===== src/rtl/multi_pwm_gen_pkg.sv =====
// pwm_pkg: shared types, default parameters and RPM->duty conversion for
// the multi-channel PWM generator (multi_pwm_gen).
package pwm_pkg;
  localparam int DEF_NUM_CH     = 4;
  localparam int DEF_RPM_W      = 16;
  localparam int DEF_PERIOD     = 100;
  localparam int DEF_RPM_OFFSET = 500;
  localparam int DEF_RPM_SHIFT  = 6;
  localparam int DEF_MAX_DUTY   = 90;
  localparam int DEF_SLEW_STEP  = 4;

  typedef logic [$clog2(DEF_PERIOD+1)-1:0] duty_t;
  typedef logic [DEF_RPM_W-1:0]            rpm_t;

  typedef enum logic [1:0] {IDLE, RUN, STOPPING} pwm_state_e;

  // Zero at or below the offset, otherwise shifted excess clamped to max_duty.
  // Operands are zero-extended RPM values, so the subtraction cannot wrap once
  // r > offset; the clamp happens before the caller narrows to duty width.
  function automatic logic [31:0] rpm_to_duty(input logic [31:0] r,
                                               input logic [31:0] offset,
                                               input int          shift,
                                               input logic [31:0] max_duty);
    logic [31:0] d;
    if (r <= offset) return '0;
    d = (r - offset) >> shift;
    return (d > max_duty) ? max_duty : d;
  endfunction
endpackage


===== src/rtl/multi_pwm_gen_if.sv =====
// multi_pwm_gen_if: RPM-vector load handshake.
//   load_valid  master->slave  new vector offered
//   load_ready  slave->master  block can accept a vector
//   mot_rpm     master->slave  channel i at [i*RPM_W +: RPM_W]
interface multi_pwm_gen_if
  import pwm_pkg::*;
#(
  parameter int NUM_CH = DEF_NUM_CH,
  parameter int RPM_W  = DEF_RPM_W
);
  logic                    load_valid;
  logic                    load_ready;
  logic [NUM_CH*RPM_W-1:0] mot_rpm;

  modport master (output load_valid, output mot_rpm, input  load_ready);
  modport slave  (input  load_valid, input  mot_rpm, output load_ready);
endinterface


===== src/rtl/multi_pwm_gen_channel.sv =====
// pwm_channel: one PWM lane. Holds the active duty, updates it on the apply
// strobe and compares it against the shared period counter.
//   duty_pending in   target duty for this lane
//   apply        in   update strobe (period boundary or IDLE)
//   cnt, running in   shared counter / run state
//   mot_pwm      out  lane output
//   reach        out  target reachable by this apply (always 1 without slew)
// Optional: PWM_SLEW_LIMIT_EN limits each apply to +/-SLEW_STEP counts.
module pwm_channel #(
  parameter int PERIOD    = 100,
  parameter int DUTY_W    = $clog2(PERIOD+1),
  parameter int SLEW_STEP = 4
)(
  input  logic              clk,
  input  logic              reset,
  input  logic [DUTY_W-1:0] duty_pending,
  input  logic              apply,
  input  logic [DUTY_W-1:0] cnt,
  input  logic              running,
  output logic              mot_pwm,
  output logic              reach
);
  logic [DUTY_W-1:0] duty_active;
  logic [DUTY_W-1:0] duty_nxt;

`ifdef PWM_SLEW_LIMIT_EN
  localparam logic [DUTY_W-1:0] STEP = DUTY_W'(SLEW_STEP);

  // Differences instead of active+STEP so the compare cannot overflow.
  always_comb begin
    duty_nxt = duty_pending;
    reach    = 1'b1;
    if (duty_pending > duty_active) begin
      if (duty_pending - duty_active > STEP) begin
        duty_nxt = duty_active + STEP;
        reach    = 1'b0;
      end
    end else if (duty_active - duty_pending > STEP) begin
      duty_nxt = duty_active - STEP;
      reach    = 1'b0;
    end
  end
`else
  always_comb begin
    duty_nxt = duty_pending;
    reach    = 1'b1;
  end
`endif

  always_ff @(posedge clk or posedge reset) begin
    if (reset)      duty_active <= '0;
    else if (apply) duty_active <= duty_nxt;
  end

  assign mot_pwm = running && (cnt < duty_active);
endmodule


===== src/rtl/multi_pwm_gen.sv =====
// multi_pwm_gen: NUM_CH-channel motor PWM generator with one shared period
// counter. RPM vectors arrive over a valid/ready handshake, are converted to
// duty counts and held pending until the next period boundary (or at once in
// IDLE), so outputs never glitch mid-period.
//   clk, reset   clock, async active-high reset
//   enable       1 = run, 0 = stop after the current period
//   load         multi_pwm_gen_if.slave (load_valid/load_ready/mot_rpm)
//   mot_pwm      PWM outputs
//   period_start 1-cycle pulse at cnt==0 in RUN
//   running      FSM in RUN or STOPPING
// Optional: PWM_SLEW_LIMIT_EN (slew-limited duty updates, see pwm_channel).
module multi_pwm_gen
  import pwm_pkg::*;
#(
  parameter int NUM_CH     = DEF_NUM_CH,
  parameter int RPM_W      = DEF_RPM_W,
  parameter int PERIOD     = DEF_PERIOD,
  parameter int RPM_OFFSET = DEF_RPM_OFFSET,
  parameter int RPM_SHIFT  = DEF_RPM_SHIFT,
  parameter int MAX_DUTY   = DEF_MAX_DUTY,
  parameter int SLEW_STEP  = DEF_SLEW_STEP
)(
  input  logic              clk,
  input  logic              reset,
  input  logic              enable,
  multi_pwm_gen_if.slave    load,
  output logic [NUM_CH-1:0] mot_pwm,
  output logic              period_start,
  output logic              running
);
  localparam int DUTY_W = $clog2(PERIOD+1);

  pwm_state_e                    state, state_nxt;
  logic [DUTY_W-1:0]             cnt;
  logic [NUM_CH-1:0][DUTY_W-1:0] duty_pending;
  logic [NUM_CH-1:0][DUTY_W-1:0] duty_conv;
  logic [NUM_CH-1:0]             reach;
  logic                          pend_v;
  logic                          boundary, accept, apply;

  assign running         = (state != IDLE);
  assign boundary        = running && (cnt == DUTY_W'(PERIOD-1));
  assign period_start    = (state == RUN) && (cnt == '0);
  assign load.load_ready = ~pend_v;
  assign accept          = load.load_valid && load.load_ready;
  // In IDLE nothing is on the pins, so a pending vector may land immediately.
  assign apply           = pend_v && ((state == IDLE) || boundary);

  always_comb begin
    for (int i = 0; i < NUM_CH; i++)
      duty_conv[i] = DUTY_W'(rpm_to_duty(32'(load.mot_rpm[i*RPM_W +: RPM_W]),
                                         32'(RPM_OFFSET), RPM_SHIFT,
                                         32'(MAX_DUTY)));
  end

  always_comb begin
    state_nxt = state;
    unique case (state)
      IDLE:     if (enable) state_nxt = RUN;
      RUN:      if (!enable) state_nxt = STOPPING;
      STOPPING: if (enable) state_nxt = RUN;
                else if (boundary) state_nxt = IDLE;
      default:  state_nxt = IDLE;
    endcase
  end

  always_ff @(posedge clk or posedge reset) begin
    if (reset) begin
      state        <= IDLE;
      cnt          <= '0;
      duty_pending <= '0;
      pend_v       <= 1'b0;
    end else begin
      state <= state_nxt;
      if (!running || boundary) cnt <= '0;
      else                      cnt <= cnt + DUTY_W'(1);
      if (accept) duty_pending <= duty_conv;
      // With slew limiting, pend_v holds until every lane has hit its target.
      if (accept)                pend_v <= 1'b1;
      else if (apply && &reach)  pend_v <= 1'b0;
    end
  end

  for (genvar g = 0; g < NUM_CH; g++) begin : g_ch
    pwm_channel #(
      .PERIOD(PERIOD), .DUTY_W(DUTY_W), .SLEW_STEP(SLEW_STEP)
    ) u_ch (
      .clk(clk), .reset(reset),
      .duty_pending(duty_pending[g]), .apply(apply),
      .cnt(cnt), .running(running),
      .mot_pwm(mot_pwm[g]), .reach(reach[g])
    );
  end
endmodule

===== src/flat_wrapper.sv =====
// flat-port wrapper written by rule: the top's interface ports become plain ports
module multi_pwm_gen_flat import pwm_pkg::*;
#(
  parameter int NUM_CH     = DEF_NUM_CH,
  parameter int RPM_W      = DEF_RPM_W,
  parameter int PERIOD     = DEF_PERIOD,
  parameter int RPM_OFFSET = DEF_RPM_OFFSET,
  parameter int RPM_SHIFT  = DEF_RPM_SHIFT,
  parameter int MAX_DUTY   = DEF_MAX_DUTY,
  parameter int SLEW_STEP  = DEF_SLEW_STEP
)
  (clk, reset, enable, mot_pwm, period_start, running, load_load_valid, load_mot_rpm, load_load_ready);
  multi_pwm_gen_if #(.NUM_CH(NUM_CH), .RPM_W(RPM_W)) load_i ();
  input  logic clk;
  input  logic reset;
  input  logic enable;
  output logic [NUM_CH-1:0] mot_pwm;
  output logic period_start;
  output logic running;
  input wire logic [$bits(load_i.load_valid)-1:0] load_load_valid;
  input wire logic [$bits(load_i.mot_rpm)-1:0] load_mot_rpm;
  output wire logic [$bits(load_i.load_ready)-1:0] load_load_ready;
  assign load_i.load_valid = load_load_valid;
  assign load_i.mot_rpm = load_mot_rpm;
  assign load_load_ready = load_i.load_ready;
  multi_pwm_gen #(.NUM_CH(NUM_CH), .RPM_W(RPM_W), .PERIOD(PERIOD), .RPM_OFFSET(RPM_OFFSET), .RPM_SHIFT(RPM_SHIFT), .MAX_DUTY(MAX_DUTY), .SLEW_STEP(SLEW_STEP)) u_core (.clk(clk), .reset(reset), .enable(enable), .load(load_i), .mot_pwm(mot_pwm), .period_start(period_start), .running(running));
endmodule

===== config.mk =====
export PLATFORM = ihp-sg13g2
export DESIGN_NAME = multi_pwm_gen_flat
export DESIGN_NICKNAME = d
export VERILOG_FILES = /design/src/rtl/multi_pwm_gen_pkg.sv /design/src/rtl/multi_pwm_gen_if.sv /design/src/rtl/multi_pwm_gen_channel.sv /design/src/rtl/multi_pwm_gen.sv /design/src/flat_wrapper.sv
export SDC_FILE = /design/constraint.sdc
export NUM_CORES = 1
export LEC_CHECK = 0
export BUFFER_PORTS_ARGS = -buffer_cell sg13g2_buf_2
export CAP_MARGIN = 20
export CORE_ASPECT_RATIO = 0.8
export CORE_MARGIN = 20
export CORE_UTILIZATION = 52
export CTS_CLUSTER_SIZE = 7
export DETAILED_ROUTE_END_ITERATION = 7
export PLACE_DENSITY = 0.74
export SLEW_MARGIN = 25
export SYNTH_ARGS = -nofsm -noshare
export SYNTH_HDL_FRONTEND = slang
export SYNTH_HIERARCHICAL = 1
export SYNTH_SLANG_ARGS = --single-unit

===== constraint.sdc =====
create_clock -name clk -period 1.41 [get_ports clk]
set_input_delay 0 -clock clk [delete_from_list [all_inputs] [get_ports clk]]
set_output_delay 0 -clock clk [all_outputs]
set_load 0.1 [all_outputs]

==> flow_summary.json, run 1 <==
{
  "gr-usage-metal3_pct": 13.76,
  "run_status": "finished, violations left",
  "final.setup_skew_ps": 5.767,
  "cts_max_path_buffers": 2,
  "ant_nets": 0,
  "cts_root_buf": "buf_4",
  "timing.critical_path.from": "load_mot_rpm[22]",
  "end_kind": "flip-flop",
  "yosysTopAreaCell": "dfrbpq_1",
  "global_route_wire_length_before_repair_mm": 24.13,
  "min_path_type": "in -> reg",
  "area.growth.synth_to_final_pct": 30.28,
  "mappedNetlistArea_um2": 7102,
  "syn-mean-instance-area_um2": 15.34,
  "clkTransAtPathRegs_ps": 30,
  "netlist_top_cells_area": "dfrbpq_1 (46%), o21ai_1 (7.4%), mux2_1 (4.6%), nand2_1 (4.4%), a221oi_1 (3.5%)",
  "layout_commonest_cell": "buf_2",
  "power.density_nw_per_um2": 716.9,
  "number_of_failing_hold_endpoints_at_the_final_stage": 0,
  "placement.io_buffers": 74,
  "timing.final.max_slew_violations": 0,
  "grt-busiest-layer": "Metal2",
  "grt_overflow_total": 0,
  "seq_area_frac_synth_pct": 45.53,
  "tritoncts.num_buffers": 17,
  "synthCells": 463,
  "peakVddDrop_mv": 14.73,
  "share_of_final_layout_standard_cells_stronger_than_drive_strength_1_pct": 19.84,
  "finish.net_count": 691,
  "num_io_pins": 75,
  "dp_hpwl_mm": 10.90,
  "crit_path_start_kind": "input pin",
  "std_cell_rows": 26,
  "failed_checks": "max-fanout violations",
  "num_vias": 3789,
  "fin_tns_setup_ps": 0,
  "crit_required_ps": 1630,
  "clkSinkCount": 66,
  "metal4_demand_to_capacity_share_in_global_routing_pct": 0.09040,
  "layout_common_cells": "buf_2 (83), dfrbpq_1 (65), o21ai_1 (58)",
  "static-leakage-power_uw": 0.2929,
  "slew_headroom_pct": 85.15,
  "vias_in_the_first_global_route": 3898,
  "setup_repair_after_global_routing_missed_its_margin": "false",
  "die-area_um2": 24660,
  "nWellTaps": 0,
  "yosys_warnings": 8,
  "worstHoldStart": "load_mot_rpm[14]",
  "r2r_start": "u_core/cnt[2]",
  "grt_max_degree": 17,
  "gr-usage-metal2_pct": 20.76,
  "dieWidth_um": 170.7,
  "synthesis.nets": 531,
  "die_y_um": 144.5,
  "worst_slew_pin_slew_ps": 372.5,
  "max_cap_violations": 0,
  "synth_cell_types": 31,
  "drt_pass1_iterations": 4,
  "post-synth-top-area-fraction_pct": 45.53,
  "cts_tree": "built",
  "ys_ff_latch": 66,
  "routed_wire_length_mm": 15.02,
  "drv_fanout": 1,
  "route.detailed.drc": 0,
  "drt-wirelength-per-cell_um": 23.66,
  "number_of_antenna_violations_at_the_first_check_in_global_routing": 0,
  "finalWeightedCongestion": 0.5324,
  "crit_path_max_fanout": 4,
  "crit_arrival_ps": 1590,
  "drt_iter0_drc": 230,
  "latest_clock_arrival_within_the_worst_skew_pair_ps": 340,
  "design.core.area_um2": 12780,
  "initial_util_pct": 55.55,
  "setup_violations": 0,
  "n_antenna_cell": 0,
  "final.period_utilization_pct": 97.00,
  "achievable-frequency_mhz": 731.1,
  "clock_tree.htree_level_count": 4,
  "holdWs_ps": 8.277,
  "vias_per_cell": 5.967,
  "grt.total_usage_pct": 8.477,
  "worst-setup-path-type": "in -> reg",
  "period_minus_slack_ps": 1368
}
==> final timing paths <==
| kind | to | slack (ps) | cells after the start |
|---|---|---|---|
| worst min register to register | u_core/g_ch[3].u_ch/duty_active[5] | 280 | 2 |
| worst max-delay path | u_core/duty_pending[12] | 40 | 8 |
| max in group asynchronous | u_core/duty_pending[11] | 930 | 4 |
| worst min-delay path | u_core/duty_pending[6] | 8 | 4 |
| worst max register to register | u_core/g_ch[1].u_ch/duty_active[4] | 80 | 7 |
| min in group asynchronous | u_core/g_ch[2].u_ch/duty_active[6] | 80 | 2 |
==> registers in the layout (all words and copies together), names as in the netlist <==
name and cells:
u_core/duty_pending 28, u_core/g_ch.u_ch/duty_active 28, u_core/state 2, u_core/pend_v 1, u_core/cnt 7
==> critical path, cell delays in order <==
cell	delay [ps]
dlygate4sd3_1	350
buf_2	90
nand3_1	160
or3_1	230
a21o_1	130
a221oi_1	140
dlygate4sd3_1	400
mux2_1	80
==> routing by layer <==
layer   share of wire, %  vias up  wire length, um
Metal1                 -     1981                -
Metal2                52     1706             7854
Metal3                45      102             6698
Metal4               3.1        0              471
Metal5                 0        -                0
==> power breakdown <==
group / internal, uW / switching (uW)
clock network: 885 / 554
registers: 3330 / 255
logic: 766 / 839
total: 4980 / 1650
==> through the flow <==
stage                     setup slack (ps)  std cells  total power [uW]  util, %  cell area [um^2]
final                                42.24        635              6632    72.37              9252
after global routing                 7.443        635              6926    72.37              9252
after CTS                            21.48        630              6598    71.43              9132
after detailed placement             28.92        555              5028    61.85              7907
after global placement               107.0        555              4984    61.85              7907
after floorplan                      16.79        463              4595        -              7103
==> repair_timing <==
item | CTS | global route
pin swaps | 1 | 5
endpoints found under the setup margin | 3 | 23
gates resized for setup | 7 | 19
setup buffers | 0 | 5
hold endpoints to repair | 27 | 0
hold buffers | 44 | 0
==> Yosys cell counts <==
master	instances
and3_1	5
nor2_1	27
nand3_1	15
or2_1	4
xnor2_1	16
a221oi_1	17
a21o_1	9
nor2b_2	4
nand2_1	43
o21ai_1	58
nand4_1	4
a21oi_1	17
nor4_1	11
or4_1	4
tiehi	4
or3_1	8
mux2_1	18
a22oi_1	2
nor2b_1	13
buf_2	4
dfrbpq_1	66
inv_1	35
and2_1	16
nor3_1	15
nand2b_1	22
inv_4	4
and4_1	2
buf_1	8
and3_2	1
xor2_1	7
inv_2	4
==> cell families (layout without fill, tap and decap cells) <==
logic type / count (synthesis) / in the layout / synth area share, %
flip-flops: 66 / 66 / 45.53
buffers and inverters: 55 / 227 / 5.033
XOR/XNOR: 23 / 23 / 4.701
other: 4 / 4 / 0.4088
AO/OA/AOI/OAI: 103 / 103 / 14.97
multiplexers: 18 / 18 / 4.599
AND/OR/NAND/NOR: 194 / 194 / 24.76
==> area by class of cell <==
type	count	area, um^2
fillers	570	3533
multi-input cells	338	3507
flip-flops and latches	66	3235
repair buffers	153	1747
clock buffers	17	391.9
inverters	43	264.9
clock inverters	14	76.20
tie cells	4	29.03
No activity file was read; power rests on OpenSTA's default activity.
==> run 2, diff against run 1 <==
- RECOVER_POWER: not set -> 25
==> run 2 against run 1 <==
  * The flow still finishes with violations (max-fanout violations)
  * Clock skew hardly changed
  * Cell area hardly changed
  * Worst setup slack about the same
  * Clock power is essentially flat
==> flow_summary.json, run 2 (same netlist as run 1, synthesis figures left out) <==
{
  "drv_fanout": 1,
  "slew_headroom_pct": 85.15,
  "static-leakage-power_uw": 0.2927,
  "initial_util_pct": 55.55,
  "clkTransAtPathRegs_ps": 30,
  "timing.final.max_slew_violations": 0,
  "end_kind": "flip-flop",
  "final.setup_skew_ps": 5.756,
  "layout_common_cells": "buf_2 (81), dfrbpq_1 (65), o21ai_1 (58)",
  "ant_nets": 0,
  "nWellTaps": 0,
  "number_of_antenna_violations_at_the_first_check_in_global_routing": 0,
  "worst-setup-path-type": "in -> reg",
  "setup_violations": 0,
  "pre_cts_ws_ps": 28.92,
  "die_y_um": 144.5,
  "fin_tns_setup_ps": 0,
  "crit_buf_inv": 3,
  "clock_tree.htree_level_count": 4,
  "cts_max_path_buffers": 2,
  "vias_in_the_first_global_route": 3898,
  "clkSinkCount": 66,
  "share_of_final_layout_standard_cells_stronger_than_drive_strength_1_pct": 19.53,
  "dp_hpwl_mm": 10.90,
  "whs_endpoint": "u_core/duty_pending[6]",
  "final.period_utilization_pct": 96.97,
  "final_critical_path_setup_slack_ps": 42.69,
  "period_minus_slack_ps": 1367,
  "max_cap_violations": 0,
  "number_of_failing_hold_endpoints_at_the_final_stage": 0,
  "min_path_type": "in -> reg",
  "vias_per_cell": 5.957,
  "worstHoldStart": "load_mot_rpm[14]",
  "totalPowerFinal_uw": 6633,
  "worst_slew_pin_slew_ps": 372.5,
  "peakVddDrop_mv": 14.73,
  "timing.critical_path.depth": 8,
  "cts_root_buf": "buf_4",
  "route.detailed.drc": 0,
  "achievable-frequency_mhz": 731.4,
  "critPathSlowestCell": "dlygate4sd3_1",
  "failed_checks": "max-fanout violations",
  "crit_path_frequent_cell": "dlygate4sd3_1",
  "drt_iter0_drc": 236,
  "die-area_um2": 24660,
  "hold_critical_path_depth": 4,
  "placement.io_buffers": 74,
  "finalWeightedCongestion": 0.5324,
  "layout_commonest_cell": "buf_2",
  "area.growth.synth_to_final_pct": 30.22,
  "finish.net_count": 691,
  "grt_overflow_total": 0,
  "dieWidth_um": 170.7,
  "layout_top_registers": "u_core/duty_pending x28, u_core/g_ch.u_ch/duty_active x28, u_core/cnt x7",
  "grt.total_usage_pct": 8.477,
  "latest_clock_arrival_within_the_worst_skew_pair_ps": 340,
  "std_cell_rows": 26,
  "design.core.area_um2": 12780,
  "crit_path_max_fanout": 4,
  "r2r_start": "u_core/cnt[2]",
  "global_route_wire_length_before_repair_mm": 24.13,
  "rr_worst_depth": 7,
  "cts_tree": "built",
  "rr_endpoint": "u_core/g_ch[1].u_ch/duty_active[4]",
  "grt_max_degree": 17,
  "setup_repair_after_global_routing_missed_its_margin": "false",
  "cp_cell_sequence": "dlygate4sd3_1 -> buf_2 -> nand3_1 -> or3_1 -> a21o_1 -> a221oi_1 -> dlygate4sd3_1 -> mux2_1",
  "power.density_nw_per_um2": 717.3,
  "num_io_pins": 75,
  "tritoncts.num_buffers": 17,
  "drt_pass1_iterations": 4,
  "cp_max_stage_delay_ps": 400,
  "n_antenna_cell": 0,
  "timing.critical_path.max_delay_family": "buffers and inverters",
  "crit_arrival_ps": 1590,
  "layout.filler_cells": 572,
  "crit_path_start_kind": "input pin",
  "r2r_slack_ps": 80,
  "drt-wirelength-per-cell_um": 23.66,
  "run_status": "finished, violations left",
  "routed_wire_length_mm": 15.02,
  "crit_required_ps": 1630,
  "num_vias": 3783
}
[run 2: stage by stage]
step	cells	cell area (um^2)	hold WS [ps]	util [%]
finish	635	9248	7.809	72.34
global route	635	9248	8.929	72.34
CTS	630	9132	6.058	71.43
detailed placement	555	7907	162.8	61.85
global placement	555	7907	160.6	61.85
floorplan	463	7103	89.56	-
[run 2: cell type report]
type	instances	area, um^2	share of cell area [%]
multi-input cells	338	3507	37.92
clock inverters	14	76.20	0.8240
clock buffers	17	391.9	4.238
flip-flops and latches	66	3235	34.98
repair buffers	153	1744	18.85
tie cells	4	29.03	0.3139
inverters	43	264.9	2.864
[run 2: worst max path at each step]
stage | startpoint | end | slack (ps)
5_1_grt | load_mot_rpm[57] | u_core/duty_pending[27] | 7
2_1_floorplan | u_core/cnt[1] | period_start | 20
6_report | load_mot_rpm[22] | u_core/duty_pending[12] | 40
3_3_place_gp | u_core/cnt[2] | u_core/g_ch[2].u_ch/duty_active[4] | 110
3_5_place_dp | u_core/cnt[3] | u_core/g_ch[2].u_ch/duty_active[4] | 30
4_1_cts | u_core/cnt[3] | u_core/g_ch[2].u_ch/duty_active[4] | 20
[run 2: repair_timing]
item | 4_1_cts | 5_1_grt
endpoints found under the hold margin | 27 | 0
hold buffers | 44 | 0
endpoints found under the setup margin | 3 | 23
setup buffers | 0 | 5
pin swaps | 1 | 5
resized for setup | 7 | 19
[run 2: worst min-delay path, delay by kind of cell]
family                 cells  cell delay [ps]
buffers and inverters      1               60
AND/OR/NAND/NOR            2              130
AO/OA/AOI/OAI              1               90
[run 2: per-layer routing]
metal	vias up	track usage (%)	wire [um]
Metal1	1982	-	-
Metal2	1699	20.76	7872
Metal3	102	13.76	6699
Metal4	0	0.09040	449
Metal5	-	0	0
[run 2: where the power goes]
group	switching, uW	internal [uW]
sequential	255	3330
clock	555	885
combinational	840	765
total	1650	4980
